<file path="src/rtl/cdc_fifo_packetizer_if.sv">
// Push-side and stream-side signals of the A-domain packetizer.
// The packetizer takes the master view. The upstream source and the CDC FIFO
// take the slave view.
interface cdc_fifo_packetizer_if #(
    parameter int DataWidth = 32
);
    logic                 S_Valid_DA;
    logic                 S_Ready_DA;
    logic [DataWidth-1:0] S_Data_DA;
    logic                 S_Last_DA;
    logic                 Push_DA;
    logic [DataWidth-1:0] DataIn_DA;
    logic                 FifoFull_DA;
    logic                 Truncated_DA;
    logic [15:0]          PacketCount_DA;

    modport master (
        input  S_Valid_DA,
        input  S_Data_DA,
        input  S_Last_DA,
        input  FifoFull_DA,
        output S_Ready_DA,
        output Push_DA,
        output DataIn_DA,
        output Truncated_DA,
        output PacketCount_DA
    );

    modport slave (
        output S_Valid_DA,
        output S_Data_DA,
        output S_Last_DA,
        output FifoFull_DA,
        input  S_Ready_DA,
        input  Push_DA,
        input  DataIn_DA,
        input  Truncated_DA,
        input  PacketCount_DA
    );
endinterface

</file>
<file path="src/rtl/cdc_fifo_packetizer.sv">
// A-domain packetizer in front of the CDC FIFO push port.
// It buffers one upstream frame of up to MaxPacketLen words. It then pushes one
// header word {seq, zeros, len}, followed by the buffered payload words.
//
// state      | meaning
// -----------+-----------------------------------------------------------
// ST_IDLE    | buffer empty, ready for the first word of a packet
// ST_COLLECT | partial packet buffered, still accepting upstream words
// ST_HEADER  | offering the header word to the FIFO
// ST_PAYLOAD | offering pkt_buf_q[idx_q] to the FIFO
module cdc_fifo_packetizer #(
    parameter int DataWidth    = 32,
    parameter int MaxPacketLen = 16,
    parameter int SeqWidth     = 8
) (
    input  logic                    clk_DA,
    input  logic                    rst,
    cdc_fifo_packetizer_if.master   bus
);
    localparam int LenW = $clog2(MaxPacketLen + 1);
    localparam int IdxW = (MaxPacketLen > 1) ? $clog2(MaxPacketLen) : 1;

    generate
        if (DataWidth < SeqWidth + LenW) begin : g_bad_cfg
            $error("cdc_fifo_packetizer: DataWidth too small for header fields");
        end
    endgenerate

    typedef enum logic [1:0] {
        ST_IDLE,
        ST_COLLECT,
        ST_HEADER,
        ST_PAYLOAD
    } state_t;

    state_t                state_q, state_d;
    logic [LenW-1:0]       len_q, len_d;
    logic [IdxW-1:0]       idx_q, idx_d;
    logic [SeqWidth-1:0]   seq_q, seq_d;
    logic [15:0]           pkt_cnt_q, pkt_cnt_d;
    logic                  truncated_q, truncated_d;
    logic [DataWidth-1:0]  pkt_buf_q [MaxPacketLen];

    logic                  buf_we;
    logic                  s_ready;
    logic                  push;
    logic [DataWidth-1:0]  data_in;
    logic [DataWidth-1:0]  header;
    logic                  last_idx;

    // Header word: sequence number in the top bits, length in the low bits.
    always_comb begin
        header = '0;
        header[DataWidth-1 -: SeqWidth] = seq_q;
        header[LenW-1:0] = len_q;
    end

    assign last_idx = ((LenW'(idx_q) + LenW'(1)) == len_q);

    // Next-state and output decode. Push and DataIn depend only on registered state.
    always_comb begin
        state_d     = state_q;
        len_d       = len_q;
        idx_d       = idx_q;
        seq_d       = seq_q;
        pkt_cnt_d   = pkt_cnt_q;
        truncated_d = 1'b0;
        buf_we      = 1'b0;
        s_ready     = 1'b0;
        push        = 1'b0;
        data_in     = '0;
        unique case (state_q)
            ST_IDLE, ST_COLLECT: begin
                s_ready = 1'b1;
                if (bus.S_Valid_DA) begin
                    buf_we = 1'b1;
                    len_d  = len_q + LenW'(1);
                    if (bus.S_Last_DA) begin
                        state_d = ST_HEADER;
                    end else if (len_q == LenW'(MaxPacketLen - 1)) begin
                        // Force-close a full buffer. The rest of the frame becomes the next packet.
                        state_d     = ST_HEADER;
                        truncated_d = 1'b1;
                    end else begin
                        state_d = ST_COLLECT;
                    end
                end
            end
            ST_HEADER: begin
                push    = 1'b1;
                data_in = header;
                if (!bus.FifoFull_DA) begin
                    idx_d   = '0;
                    state_d = ST_PAYLOAD;
                end
            end
            ST_PAYLOAD: begin
                push    = 1'b1;
                data_in = pkt_buf_q[idx_q];
                if (!bus.FifoFull_DA) begin
                    if (last_idx) begin
                        len_d     = '0;
                        seq_d     = seq_q + SeqWidth'(1);
                        pkt_cnt_d = pkt_cnt_q + 16'd1;
                        state_d   = ST_IDLE;
                    end else begin
                        idx_d = idx_q + IdxW'(1);
                    end
                end
            end
            default: state_d = ST_IDLE;
        endcase
    end

    // Control state register, async reset discards any partial packet.
    always_ff @(posedge clk_DA or posedge rst) begin
        if (rst) begin
            state_q     <= ST_IDLE;
            len_q       <= '0;
            idx_q       <= '0;
            seq_q       <= '0;
            pkt_cnt_q   <= '0;
            truncated_q <= 1'b0;
        end else begin
            state_q     <= state_d;
            len_q       <= len_d;
            idx_q       <= idx_d;
            seq_q       <= seq_d;
            pkt_cnt_q   <= pkt_cnt_d;
            truncated_q <= truncated_d;
        end
    end

    // Payload storage. Its contents are meaningless until written, so it needs no reset.
    always_ff @(posedge clk_DA) begin
        if (buf_we) begin
            pkt_buf_q[len_q[IdxW-1:0]] <= bus.S_Data_DA;
        end
    end

    assign bus.S_Ready_DA     = s_ready;
    assign bus.Push_DA        = push;
    assign bus.DataIn_DA      = data_in;
    assign bus.Truncated_DA   = truncated_q;
    assign bus.PacketCount_DA = pkt_cnt_q;
endmodule

</file>
<file path="src/flat_wrapper.sv">
// flat-port wrapper written by rule: the top's interface ports become plain ports
module cdc_fifo_packetizer_flat 
#(
    parameter int DataWidth    = 32,
    parameter int MaxPacketLen = 16,
    parameter int SeqWidth     = 8
)
  (clk_DA, rst, bus_S_Valid_DA, bus_S_Data_DA, bus_S_Last_DA, bus_FifoFull_DA, bus_S_Ready_DA, bus_Push_DA, bus_DataIn_DA, bus_Truncated_DA, bus_PacketCount_DA);
  cdc_fifo_packetizer_if #(.DataWidth(DataWidth)) bus_i ();
  input  logic clk_DA;
  input  logic rst;
  input wire logic [$bits(bus_i.S_Valid_DA)-1:0] bus_S_Valid_DA;
  input wire logic [$bits(bus_i.S_Data_DA)-1:0] bus_S_Data_DA;
  input wire logic [$bits(bus_i.S_Last_DA)-1:0] bus_S_Last_DA;
  input wire logic [$bits(bus_i.FifoFull_DA)-1:0] bus_FifoFull_DA;
  output wire logic [$bits(bus_i.S_Ready_DA)-1:0] bus_S_Ready_DA;
  output wire logic [$bits(bus_i.Push_DA)-1:0] bus_Push_DA;
  output wire logic [$bits(bus_i.DataIn_DA)-1:0] bus_DataIn_DA;
  output wire logic [$bits(bus_i.Truncated_DA)-1:0] bus_Truncated_DA;
  output wire logic [$bits(bus_i.PacketCount_DA)-1:0] bus_PacketCount_DA;
  assign bus_i.S_Valid_DA = bus_S_Valid_DA;
  assign bus_i.S_Data_DA = bus_S_Data_DA;
  assign bus_i.S_Last_DA = bus_S_Last_DA;
  assign bus_i.FifoFull_DA = bus_FifoFull_DA;
  assign bus_S_Ready_DA = bus_i.S_Ready_DA;
  assign bus_Push_DA = bus_i.Push_DA;
  assign bus_DataIn_DA = bus_i.DataIn_DA;
  assign bus_Truncated_DA = bus_i.Truncated_DA;
  assign bus_PacketCount_DA = bus_i.PacketCount_DA;
  cdc_fifo_packetizer #(.DataWidth(DataWidth), .MaxPacketLen(MaxPacketLen), .SeqWidth(SeqWidth)) u_core (.clk_DA(clk_DA), .rst(rst), .bus(bus_i));
endmodule
</file>
<file path="config.mk">
export PLATFORM = asap7
export DESIGN_NAME = cdc_fifo_packetizer_flat
export DESIGN_NICKNAME = d
export VERILOG_FILES = /design/src/rtl/cdc_fifo_packetizer_if.sv /design/src/rtl/cdc_fifo_packetizer.sv /design/src/flat_wrapper.sv
export SDC_FILE = /design/constraint.sdc
export NUM_CORES = 1
export LEC_CHECK = 0
export ABC_AREA = 1
export BUFFER_PORTS_ARGS = -buffer_cell BUFx2_ASAP7_75t_R
export CAP_MARGIN = 5
export CORE_AREA = 2 2 29.4 29.6
export CORNER = WC
export CTS_BUF_LIST = BUFx16f_ASAP7_75t_R
export DETAILED_ROUTE_END_ITERATION = 10
export DIE_AREA = 0 0 31.4 31.6
export GPL_TIMING_DRIVEN = 0
export PLACE_DENSITY = 0.7
export SETUP_SLACK_MARGIN = 30.0
export SLEW_MARGIN = 20
export SYNTH_ARGS = -nofsm -noshare
export SYNTH_HDL_FRONTEND = slang
export SYNTH_SLANG_ARGS = --single-unit
export TNS_END_PERCENT = 30
</file>
<file path="constraint.sdc">
# times in ps, capacitances in fF
create_clock -name clk_DA -period 570 [get_ports clk_DA]
set_input_delay 28.5 -clock clk_DA [delete_from_list [all_inputs] [get_ports clk_DA]]
set_output_delay 28.5 -clock clk_DA [all_outputs]
set_load 1 [all_outputs]
</file>
After elaboration in Yosys (flattened, before gate mapping) --
Memories as Yosys holds them, arrays and structs flattened. Index checks and enable logic that the tools add are counted.
Storage, ports and cells: input bits 37, logic and storage cells 58, register bits after elaboration 36, memories 1, output and inout port bits 51, RAM bits 512
Memories:
- u_core.pkt_buf_q | words 16, bits a word 32, read ports 1, clocked after memory_dff 0, write ports 1, RTL line cdc_fifo_packetizer.sv:42 | logic [DataWidth-1:0] pkt_buf_q [MaxPacketLen];
Operators by class: equality and inequality tests 10, reductions and logical operators 9, bitwise operators 1, add/subtract/negate cells 5, muxes and demuxes 26
Operators with widths (number):
- 32-bit case mux with 2 select lines | 1
- 16-bit by 1-bit adder with 16-bit output, second input constant | 1
- 5-bit 2-to-1 mux | 3
- 2-bit 2-to-1 mux | 6
- 4-bit 2-to-1 mux | 3
- 4-bit AND reduction | 3
- 1-bit 2-to-1 mux | 10
- 5-bit case mux with 2 select lines | 1
- 8-bit by 1-bit adder with 8-bit output, second input constant | 1
- 2-bit != test, second input constant | 4
- 4-bit case mux with 2 select lines | 1
- 2-bit case mux with 3 select lines | 1
- 4-bit by 1-bit adder with 5-bit output, second input constant | 1
- 5-bit by 1-bit adder with 5-bit output, second input constant | 1
- 5-bit by 4-bit equality test with 1-bit output, second input constant | 1
- 5-bit equality test | 1
- 4-bit by 1-bit adder with 4-bit output, second input constant | 1
- 2-bit equality test, second input constant | 2
- 2-bit nonzero test | 2
- 2-bit OR reduction | 2
- 3-bit AND reduction | 1
- 2-bit by 1-bit equality test with 1-bit output, second input constant | 1
- 2-bit zero test | 1
- 2-bit by 1-bit != test with 1-bit output, second input constant | 1
- 1-bit inverter | 1

Depth between registers and ports, before layout --
Gate-level depths: netlist (run 1).
depth after elaboration 5, depth in mapped cells 13, depth with buffers taken out 11

Worst setup path before layout (run 1) --
OpenSTA, ideal clock, no wires.
path type flip-flop to flip-flop, start register u_core.idx_q[0], end register u_core.pkt_cnt_q[13], in the netlist u_core.bus.PacketCount_DA[13], setup slack 79.5 ps, data required time 531.9 ps, arrival 452.4 ps, setup time 38.1 ps, cell stages (with the launch flop) 10, path buffers 2, clock period less this slack 490.5 ps, path through DFFASRHQNx1 -> BUFx6f -> XNOR2x1 -> AND2x2 -> OAI21x1 -> INVx1 -> NAND3x2 -> BUFx2 -> OAI21x1 -> OAI21x1
Between the ends: longest elaborated chain between the ends 3
RTL lines:
- start: declaration | RTL line cdc_fifo_packetizer.sv:38 | logic [IdxW-1:0] idx_q, idx_d;
- start signal: assignment | RTL line cdc_fifo_packetizer.sv:127 | idx_q <= idx_d;
- 4-bit by 1-bit adder with 5-bit output | RTL line cdc_fifo_packetizer.sv:58 | assign last_idx = ((LenW'(idx_q) + LenW'(1)) == len_q);
- 5-bit equality test | RTL line cdc_fifo_packetizer.sv:58
- 3-bit AND reduction (no line)
- end signal: assignment | RTL line cdc_fifo_packetizer.sv:129 | pkt_cnt_q <= pkt_cnt_d;
- end: declaration | RTL line cdc_fifo_packetizer.sv:40 | logic [15:0] pkt_cnt_q, pkt_cnt_d;
Every way passes these cells. A chain may end at the register's enable or synchronous reset.

Worst setup path in the final report (run 1) --
start register u_core.idx_q[0], end output bus_DataIn_DA[23]
Between the ends: longest elaborated chain between the ends 2
RTL lines:
- memory 16 x 32 bit
- 32-bit case mux with 2 select lines | RTL line cdc_fifo_packetizer.sv:72 | unique case (state_q)
- end: declaration | RTL line flat_wrapper.sv:18 | output wire logic [$bits(bus_i.DataIn_DA)-1:0] bus_DataIn_DA;
Every way passes these cells.

==> metrics.txt, run 1 <==
# TYPE chip_impl_metric gauge
chip_impl_metric{name="power_switching_share",unit="%"} 34.49
chip_impl_metric{name="vdd.ir_drop.worst",unit="V"} 0.006928
chip_impl_metric{name="num-nets-final",unit=""} 3111
chip_impl_metric{name="power-per-cell-area",unit="mW/mm²"} 11530
chip_impl_metric{name="cts_clock_pin_slew_for_the_worst_setup_and_hold_paths",unit="ps"} 23
chip_impl_metric{name="critical_path_peak_fanout",unit=""} 10
chip_impl_info{name="kind_of_start_point_of_the_critical_path",value="register"} 1
chip_impl_metric{name="worst_skew_pair.late_latency",unit="ps"} 108
chip_impl_metric{name="placement.io_buffers",unit=""} 86
chip_impl_info{name="grt.busiest_layer",value="M2"} 1
chip_impl_metric{name="half_perimeter_wire_length_after_detailed_placement",unit="µm"} 7741
chip_impl_metric{name="drt-initial-drc-count",unit=""} 504
chip_impl_metric{name="maximum_number_of_pins_on_one_net_before_global_route_repair",unit=""} 24
chip_impl_info{name="crit_slowest_cell",value="DFFASRHQNx1_ASAP7_75t_R"} 1
chip_impl_info{name="unrepaired_setup_endpoints_after_global_routing",value="true"} 1
chip_impl_metric{name="synth_warnings",unit=""} 1
chip_impl_info{name="synthDominantAreaCellType",value="DFFHQNx1_ASAP7_75t_R"} 1
chip_impl_metric{name="htree_num_levels",unit=""} 2
chip_impl_info{name="clk_root_buffer_cell",value="BUFx16f_ASAP7_75t_R"} 1
chip_impl_metric{name="globalRouteOverflowTotal",unit=""} 0
chip_impl_metric{name="layout-drive-gt1-share",unit="%"} 20.39
chip_impl_info{name="setup.worst_path.class",value="register to output pin"} 1
chip_impl_metric{name="cts_num_sinks",unit=""} 548
chip_impl_metric{name="netlist.area_leader.share",unit="%"} 40.12
chip_impl_metric{name="finalPower",unit="mW"} 4.788
chip_impl_metric{name="io_pins",unit=""} 88
chip_impl_metric{name="clkPwrFrac",unit="%"} 14.6
chip_impl_metric{name="via_count_of_the_first_global_routing_pass",unit=""} 24440
chip_impl_metric{name="num_rows",unit=""} 101
chip_impl_metric{name="finalInstanceArea",unit="µm²"} 415.1
chip_impl_metric{name="design.core.area",unit="µm²"} 745.1
chip_impl_metric{name="post_synth_instance_area",unit="µm²"} 372.1
chip_impl_metric{name="yosys_register_bits",unit=""} 548
chip_impl_metric{name="critical_path_arrival",unit="ps"} 560
chip_impl_info{name="ys_top_cells_by_count",value="711 x AO21x1_ASAP7_75t_R, 631 x NOR2x1_ASAP7_75t_R, 512 x DFFHQNx1_ASAP7_75t_R"} 1
chip_impl_metric{name="max_slew.worst_pin.slew",unit="ps"} 158.2
chip_impl_metric{name="grt_first_pass_wirelength",unit="µm"} 15690
chip_impl_metric{name="setup-tns-final",unit="ps"} -356.6
chip_impl_metric{name="intPower",unit="mW"} 3.131
chip_impl_metric{name="yosysSeqAreaShare",unit="%"} 43.79
chip_impl_metric{name="layout_worst_path_cycle_share",unit="%"} 103.2
chip_impl_metric{name="detail_route.vias_per_cell",unit=""} 8.442
chip_impl_metric{name="detailedPlace.worstSlack",unit="ps"} -29.90
chip_impl_metric{name="globalRoutem2Util",unit="%"} 29.22
chip_impl_metric{name="overall_fraction_of_global_route_tracks_in_use",unit="%"} 12.97
chip_impl_metric{name="initial_utilization",unit="%"} 49.94
chip_impl_metric{name="timing.critical_path.buf_inv",unit=""} 5
chip_impl_metric{name="area_growth_syn_to_layout",unit="%"} 11.55
chip_impl_metric{name="synthesis.instances",unit=""} 2827
chip_impl_metric{name="sw_power",unit="mW"} 1.651
chip_impl_metric{name="post_layout_util",unit="%"} 55.71
chip_impl_metric{name="max_cap_violations",unit=""} 0
chip_impl_metric{name="m3_usage",unit="%"} 26.90
chip_impl_metric{name="cp.required",unit="ps"} 542
chip_impl_metric{name="ant_nets",unit=""} 0
chip_impl_metric{name="wire_per_inst",unit="µm"} 3.343
chip_impl_metric{name="fin_worst_hold_slack",unit="ps"} 4.826
chip_impl_metric{name="fill_cells",unit=""} 3773
chip_impl_metric{name="tritoncts_buffer_count",unit=""} 34
chip_impl_metric{name="report.final.hold_viol_count",unit=""} 0
chip_impl_metric{name="globalRoutem4Util",unit="%"} 4.392
chip_impl_metric{name="synth.lib_cells_used.distinct",unit=""} 38
chip_impl_metric{name="antennaDiodeCount",unit=""} 0
chip_impl_info{name="end_kind",value="output pin"} 1
chip_impl_info{name="synthTopCellsByArea",value="DFFHQNx1_ASAP7_75t_R 40%, AO21x1_ASAP7_75t_R 17%, NOR2x1_ASAP7_75t_R 15%, AOI21x1_ASAP7_75t_R 4.7%, OAI21x1_ASAP7_75t_R 3.9%"} 1
chip_impl_metric{name="floorplan.die.height",unit="µm"} 31.60
chip_impl_info{name="violations",value="negative setup slack"} 1
chip_impl_metric{name="critPathMaxStageDelay",unit="ps"} 106
chip_impl_info{name="worstPathCellList",value="BUFx6f -> BUFx6f -> BUFx6f -> BUFx4f -> OR3x1 -> AOI21x1 -> OAI21x1 -> AOI21x1 -> BUFx3"} 1
chip_impl_metric{name="multi_input_area",unit="µm²"} 186.9
chip_impl_metric{name="timing.final.max_slew_violations",unit=""} 0
chip_impl_metric{name="route.detailed.drc",unit=""} 0
chip_impl_metric{name="area_used_by_sequential_logic_in_the_layout",unit="µm²"} 162.9
chip_impl_info{name="largest_delay_contributor_family_on_the_critical_path",value="buffers and inverters"} 1
chip_impl_info{name="worst_hold_path_type",value="input port to register"} 1
chip_impl_info{name="synth.most_common_cell",value="AO21x1_ASAP7_75t_R"} 1
chip_impl_metric{name="synth.avg_cell_area",unit="µm²"} 0.1316
chip_impl_metric{name="combPwrFrac",unit="%"} 43.8
chip_impl_metric{name="worst_slack",unit="ps"} -18.39
chip_impl_metric{name="seq_power_share",unit="%"} 41.6
chip_impl_metric{name="setup_viol_count_final",unit=""} 37
chip_impl_metric{name="first_pass_iters",unit=""} 5
chip_impl_info{name="run_status",value="complete, but fails checks"} 1
chip_impl_metric{name="max_freq",unit="MHz"} 1700
chip_impl_metric{name="ctsLongestPathBuffers",unit=""} 3
chip_impl_metric{name="worst_clock_skew",unit="ps"} 11.09
chip_impl_metric{name="final_critical_period",unit="ps"} 588.4
chip_impl_metric{name="post_synthesis_async_set_or_reset_flop_share",unit="%"} 6.569
chip_impl_metric{name="slew-limit-headroom",unit="%"} 50.55
chip_impl_info{name="critical-path-top-cell-by-count",value="BUFx6f_ASAP7_75t_R"} 1
chip_impl_metric{name="placed_area",unit="µm²"} 387.7
chip_impl_metric{name="place_congestion",unit=""} 0.6193
chip_impl_info{name="synth_top_flop_cell",value="DFFHQNx1_ASAP7_75t_R"} 1
chip_impl_metric{name="total_leakage_power",unit="nW"} 5055
chip_impl_metric{name="finalWirelength",unit="µm"} 11210
chip_impl_metric{name="placed_cells_incl_taps",unit=""} 3203
chip_impl_metric{name="die_width",unit="µm"} 31.40
chip_impl_info{name="clock_tree_from_tritoncts",value="done"} 1
chip_impl_metric{name="vias",unit=""} 28300
chip_impl_metric{name="dieArea",unit="µm²"} 992.2
chip_impl_metric{name="fin_cells",unit=""} 3352
[area by class of cell]
class	count	share of cell area, %
Clock buffer	38	2.937
Multi-Input combinational cell	1973	45.04
Clock inverter	23	0.4039
Inverter	46	0.5445
Sequential cell	548	39.26
Timing Repair Buffer	176	3.400
Buffer	259	6.263
Tie cell	36	0.3794
Tap cell	253	1.777
[routing by layer]
layer,part of all wire (%),wire length (µm),up-vias
M7,0,0,-
M3,49,5461,2433
M2,34,3807,15670
M4,15,1630,233
M6,0.0089,1,0
M5,2.7,306,2
M1,-,-,9957
[power by group through the flow]
| stage | Clock [mW] | Combinational [mW] | Sequential (mW) |
|---|---|---|---|
| finish | 0.698 | 2.10 | 1.99 |
| global route | 0.720 | 2.17 | 2.01 |
| CTS | 0.694 | 2.05 | 1.99 |
| detailed placement | 0 | 1.96 | 2.02 |
| global placement | 0 | 1.94 | 2.01 |
| floorplan | 0 | 1.65 | 1.98 |
[registers in the layout, summed over array words and instances (netlist names)]
signal and flops:
u_core.state_q 2, u_core.idx_q 4, u_core.pkt_buf_q 512, u_core.bus.PacketCount_DA 16, u_core.len_q 5, u_core.bus.Truncated_DA 1, u_core.seq_q 8
[final timing paths]
check                                               from                       endpoint  slack [ps]  cells past startpoint
min                                    bus_S_Data_DA[22]       u_core.pkt_buf_q[13][22]           5                      3
max                                      u_core.idx_q[0]              bus_DataIn_DA[23]         -18                      9
min in group asynchronous                            rst        u_core.bus.Truncated_DA          11                      5
min reg2reg                u_core.bus.PacketCount_DA[10]  u_core.bus.PacketCount_DA[10]          83                      1
max reg2reg                              u_core.idx_q[0]                u_core.len_q[0]          -8                     12
max in group asynchronous                            rst  u_core.bus.PacketCount_DA[11]         482                      6
[layout by cell type, fill, tap and decap left out, types with 3 or more instances in the layout]
cell                     count
TIEHIx1_ASAP7_75t_R         36
OR3x1_ASAP7_75t_R          117
AOI22x1_ASAP7_75t_R         13
INVx1_ASAP7_75t_R           46
BUFx6f_ASAP7_75t_R          39
DFFHQNx1_ASAP7_75t_R       512
INVx2_ASAP7_75t_R           14
NAND3x1_ASAP7_75t_R          5
NAND2x2_ASAP7_75t_R          3
BUFx16f_ASAP7_75t_R         38
AOI21x1_ASAP7_75t_R        149
DFFASRHQNx1_ASAP7_75t_R     36
BUFx12f_ASAP7_75t_R         15
NOR2x2_ASAP7_75t_R           6
BUFx2_ASAP7_75t_R          264
OAI21x1_ASAP7_75t_R        124
OA21x2_ASAP7_75t_R          89
BUFx4f_ASAP7_75t_R          19
AO21x1_ASAP7_75t_R         711
OA221x2_ASAP7_75t_R         10
BUFx3_ASAP7_75t_R           92
NOR3x1_ASAP7_75t_R           4
NAND2x1_ASAP7_75t_R         50
AND2x2_ASAP7_75t_R           8
XOR2x2_ASAP7_75t_R          13
AND5x1_ASAP7_75t_R           3
NOR2x1_ASAP7_75t_R         629
INVx3_ASAP7_75t_R            4
AND3x1_ASAP7_75t_R          29
[worst min-delay path: stages]
cell and delay [ps]:
BUFx2_ASAP7_75t_R 23, BUFx2_ASAP7_75t_R 41, AO21x1_ASAP7_75t_R 38
[timing repair]
action,CTS,global route
endpoints found under the setup margin,47,76
hold buffers,73,0
pin swaps,15,16
cloned,3,2
hold endpoints to repair,218,0
gates resized for setup,218,32
setup buffers,10,0
[cells by family (layout without fill, tap and decap cells)]
| kind of cell | after synthesis | count (layout) | share of synthesized area (%) |
|---|---|---|---|
| buffers and inverters | 305 | 542 | 6.022 |
| XOR/XNOR | 16 | 16 | 0.6935 |
| AND/OR/NAND/NOR | 859 | 859 | 20.55 |
| flip-flops | 548 | 548 | 43.79 |
| AO/OA/AOI/OAI | 1098 | 1098 | 28.93 |
| other | 1 | 36 | 0.01175 |
No activity file was read; power rests on OpenSTA's default activity.
==> run 2: changes to the inputs <==
- CORE_AREA: 2 2 29.4 29.6 -> 2 2 27.1 27.3
- DIE_AREA: 0 0 31.4 31.6 -> 0 0 29.1 29.3
- PLACE_DENSITY: 0.7 -> 0.81
- clock period: 570 -> 610 ps (I/O delays scaled with it)
==> metrics.txt, run 2 (same netlist as run 1, synthesis figures left out) <==
# TYPE chip_impl_metric gauge
chip_impl_info{name="run_status",value="complete, no violations"} 1
chip_impl_metric{name="post_layout_util",unit="%"} 66.05
chip_impl_metric{name="globalRouteOverflowTotal",unit=""} 0
chip_impl_metric{name="layout-drive-gt1-share",unit="%"} 20.92
chip_impl_metric{name="via_count_of_the_first_global_routing_pass",unit=""} 25020
chip_impl_metric{name="fill_cells",unit=""} 3034
chip_impl_metric{name="multi_input_area",unit="µm²"} 187.7
chip_impl_metric{name="report.final.hold_viol_count",unit=""} 0
chip_impl_metric{name="max_slew.worst_pin.slew",unit="ps"} 155.6
chip_impl_metric{name="floorplan.die.height",unit="µm"} 29.30
chip_impl_metric{name="vdd.ir_drop.worst",unit="V"} 0.004550
chip_impl_metric{name="route.layer.m2.wl",unit="µm"} 3263
chip_impl_metric{name="drt-initial-drc-count",unit=""} 669
chip_impl_metric{name="timing.critical_path.buf_inv",unit=""} 5
chip_impl_metric{name="htree_num_levels",unit=""} 1
chip_impl_metric{name="tritoncts_buffer_count",unit=""} 31
chip_impl_metric{name="worst_skew_pair.late_latency",unit="ps"} 115
chip_impl_metric{name="final_critical_period",unit="ps"} 600.3
chip_impl_metric{name="rrSetupSlack",unit="ps"} 19
chip_impl_metric{name="num_rows",unit=""} 93
chip_impl_info{name="worst_hold_path_type",value="input port to register"} 1
chip_impl_metric{name="cts_num_sinks",unit=""} 548
chip_impl_metric{name="largest_reg_flops",unit=""} 512
chip_impl_metric{name="antennaDiodeCount",unit=""} 0
chip_impl_metric{name="place_congestion",unit=""} 0.6458
chip_impl_metric{name="critPathMaxStageDelay",unit="ps"} 95
chip_impl_metric{name="r2r.worst_path.cells",unit=""} 12
chip_impl_info{name="most_common_cell_after_layout_fill_and_taps_aside",value="AO21x1_ASAP7_75t_R"} 1
chip_impl_info{name="kind_of_start_point_of_the_critical_path",value="register"} 1
chip_impl_metric{name="cts_clock_pin_slew_for_the_worst_setup_and_hold_paths",unit="ps"} 25
chip_impl_info{name="crit_slowest_cell",value="DFFASRHQNx1_ASAP7_75t_R"} 1
chip_impl_info{name="worstReg2RegStart",value="u_core.idx_q[0]"} 1
chip_impl_metric{name="worst_clock_skew",unit="ps"} 12.72
chip_impl_metric{name="finalWirelength",unit="µm"} 10620
chip_impl_metric{name="placement.io_buffers",unit=""} 86
chip_impl_metric{name="max_cap_violations",unit=""} 0
chip_impl_metric{name="half_perimeter_wire_length_after_detailed_placement",unit="µm"} 7397
chip_impl_metric{name="max_freq",unit="MHz"} 1666
chip_impl_metric{name="min_delay_path_depth",unit=""} 5
chip_impl_metric{name="grt_first_pass_wirelength",unit="µm"} 15240
chip_impl_metric{name="fin_cells",unit=""} 3284
chip_impl_metric{name="wire_per_inst",unit="µm"} 3.232
chip_impl_info{name="reg2reg_to",value="u_core.len_q[3]"} 1
chip_impl_metric{name="critical_path_arrival",unit="ps"} 570
chip_impl_metric{name="detail_route.vias_per_cell",unit=""} 8.530
chip_impl_info{name="end_kind",value="output pin"} 1
chip_impl_metric{name="io_pins",unit=""} 88
chip_impl_metric{name="first_pass_iters",unit=""} 4
chip_impl_metric{name="timing.final.max_slew_violations",unit=""} 0
chip_impl_metric{name="cp.required",unit="ps"} 580
chip_impl_metric{name="power-per-cell-area",unit="mW/mm²"} 10760
chip_impl_metric{name="m3_wire_length",unit="µm"} 5230
chip_impl_metric{name="layout_worst_path_cycle_share",unit="%"} 98.42
chip_impl_metric{name="num-nets-final",unit=""} 3111
chip_impl_metric{name="design.core.area",unit="µm²"} 627.8
chip_impl_metric{name="route.detailed.drc",unit=""} 0
chip_impl_info{name="largest_delay_contributor_family_on_the_critical_path",value="buffers and inverters"} 1
chip_impl_metric{name="setup_viol_count_final",unit=""} 0
chip_impl_metric{name="area_growth_syn_to_layout",unit="%"} 11.43
chip_impl_info{name="worstPathCellList",value="BUFx3 -> INVx4 -> NAND2x2 -> BUFx12f -> BUFx12f -> NOR2x2 -> OR3x1 -> OA21x2 -> NAND2x1 -> AOI21x1 -> BUFx3"} 1
chip_impl_metric{name="ant_nets",unit=""} 0
chip_impl_metric{name="slew-limit-headroom",unit="%"} 51.38
chip_impl_info{name="setup.worst_path.class",value="register to output pin"} 1
chip_impl_info{name="min_from",value="bus_S_Valid_DA"} 1
chip_impl_info{name="unrepaired_setup_endpoints_after_global_routing",value="true"} 1
chip_impl_metric{name="fin_worst_hold_slack",unit="ps"} 11.03
chip_impl_metric{name="die_width",unit="µm"} 29.10
chip_impl_metric{name="vias",unit=""} 28010
chip_impl_metric{name="critical_path_peak_fanout",unit=""} 7
chip_impl_metric{name="dr_wl_m4",unit="µm"} 1721
chip_impl_metric{name="initial_utilization",unit="%"} 59.27
chip_impl_metric{name="maximum_number_of_pins_on_one_net_before_global_route_repair",unit=""} 26
chip_impl_info{name="worstHoldEndpoint",value="u_core.len_q[3]"} 1
chip_impl_info{name="clk_root_buffer_cell",value="BUFx16f_ASAP7_75t_R"} 1
chip_impl_metric{name="placed_cells_incl_taps",unit=""} 3136
chip_impl_info{name="clock_tree_from_tritoncts",value="done"} 1
chip_impl_metric{name="total_leakage_power",unit="nW"} 5094
chip_impl_metric{name="ctsLongestPathBuffers",unit=""} 3
chip_impl_metric{name="dieArea",unit="µm²"} 852.6
chip_impl_metric{name="area_used_by_sequential_logic_in_the_layout",unit="µm²"} 162.9
chip_impl_info{name="mostFrequentLayoutCells",value="711 x AO21x1_ASAP7_75t_R, 620 x NOR2x1_ASAP7_75t_R, 512 x DFFHQNx1_ASAP7_75t_R, 263 x BUFx2_ASAP7_75t_R, 149 x AOI21x1_ASAP7_75t_R"} 1
chip_impl_metric{name="overall_fraction_of_global_route_tracks_in_use",unit="%"} 14.37
## run 2: changes by cell type in the layout (fill, tap and decap cells not counted), moves of 2 or more
cell,before,now
NOR2x2_ASAP7_75t_R,6,15
NAND2x1_ASAP7_75t_R,50,46
INVx2_ASAP7_75t_R,14,12
INVx3_ASAP7_75t_R,4,2
BUFx12f_ASAP7_75t_R,15,22
BUFx6f_ASAP7_75t_R,39,27
INVx1_ASAP7_75t_R,46,43
BUFx3_ASAP7_75t_R,92,98
INVx6_ASAP7_75t_R,1,3
BUFx16f_ASAP7_75t_R,38,35
NOR2x1_ASAP7_75t_R,629,620
NAND2x2_ASAP7_75t_R,3,7
BUFx4f_ASAP7_75t_R,19,22
## run 2: cell type report
cell class | instances | area share, %
flip-flops and latches | 548 | 39.30
well taps | 186 | 1.308
clock buffers | 35 | 2.708
plain buffers | 259 | 6.333
tie cells | 36 | 0.3798
repair buffers | 179 | 3.555
multi-input cells | 1973 | 45.27
clock inverters | 22 | 0.6048
inverters | 46 | 0.5415
## run 2: report_power, final
group | total [mW] | switching, mW | internal [mW]
logic | 1.96 | 0.934 | 1.03
registers | 1.87 | 0.304 | 1.56
clock network | 0.634 | 0.311 | 0.322
## run 2: timing repair
item / CTS / global route
endpoints found under the setup margin: 32 / 47
setup buffers: 10 / 0
hold endpoints to repair: 220 / 0
gates cloned: 4 / 2
pin swaps: 12 / 50
hold buffers: 75 / 0
gates resized for setup: 194 / 69
## run 2: worst min-delay path: stages
cell                 delay (ps)
BUFx2_ASAP7_75t_R            23
BUFx2_ASAP7_75t_R            27
AND2x4_ASAP7_75t_R           33
NAND2x1_ASAP7_75t_R          21
OAI21x1_ASAP7_75t_R          13
## run 2: worst max path at each step
stage	slack (ps)	startpoint	to	cells after the start
final	10	u_core.idx_q[0]	bus_DataIn_DA[11]	11
after global routing	-4	u_core.idx_q[0]	bus_DataIn_DA[11]	11
after CTS	6	u_core.idx_q[1]	bus_DataIn_DA[12]	11
after detailed placement	25	u_core.idx_q[2]	bus_DataIn_DA[18]	9
after global placement	25	u_core.idx_q[2]	bus_DataIn_DA[18]	9
after floorplan	119	u_core.idx_q[0]	u_core.bus.PacketCount_DA[13]	9
## run 2: metal layers
layer | global-route usage, % | vias to the layer above | share of wire [%]
M7 | 0.1503 | - | 0
M3 | 30.36 | 2518 | 49
M1 | - | 9955 | -
M4 | 4.653 | 273 | 16
M5 | 3.323 | 22 | 3.5
M6 | 0.2046 | 2 | 0.22
M2 | 31.20 | 15240 | 31
## run 2: per-stage QoR
stage | total power [mW] | setup TNS, ps | worst slack, ps | instance area [µm²]
6_report | 4.461 | 0 | 9.658 | 414.6
5_1_grt | 4.563 | -5.778 | -3.984 | 414.6
4_1_cts | 4.398 | 0 | 5.699 | 412.0
3_5_place_dp | 3.706 | 0 | 24.81 | 385.8
3_3_place_gp | 3.674 | 0 | 25.38 | 385.3
2_1_floorplan | 3.399 | 0 | 119.5 | 373.6
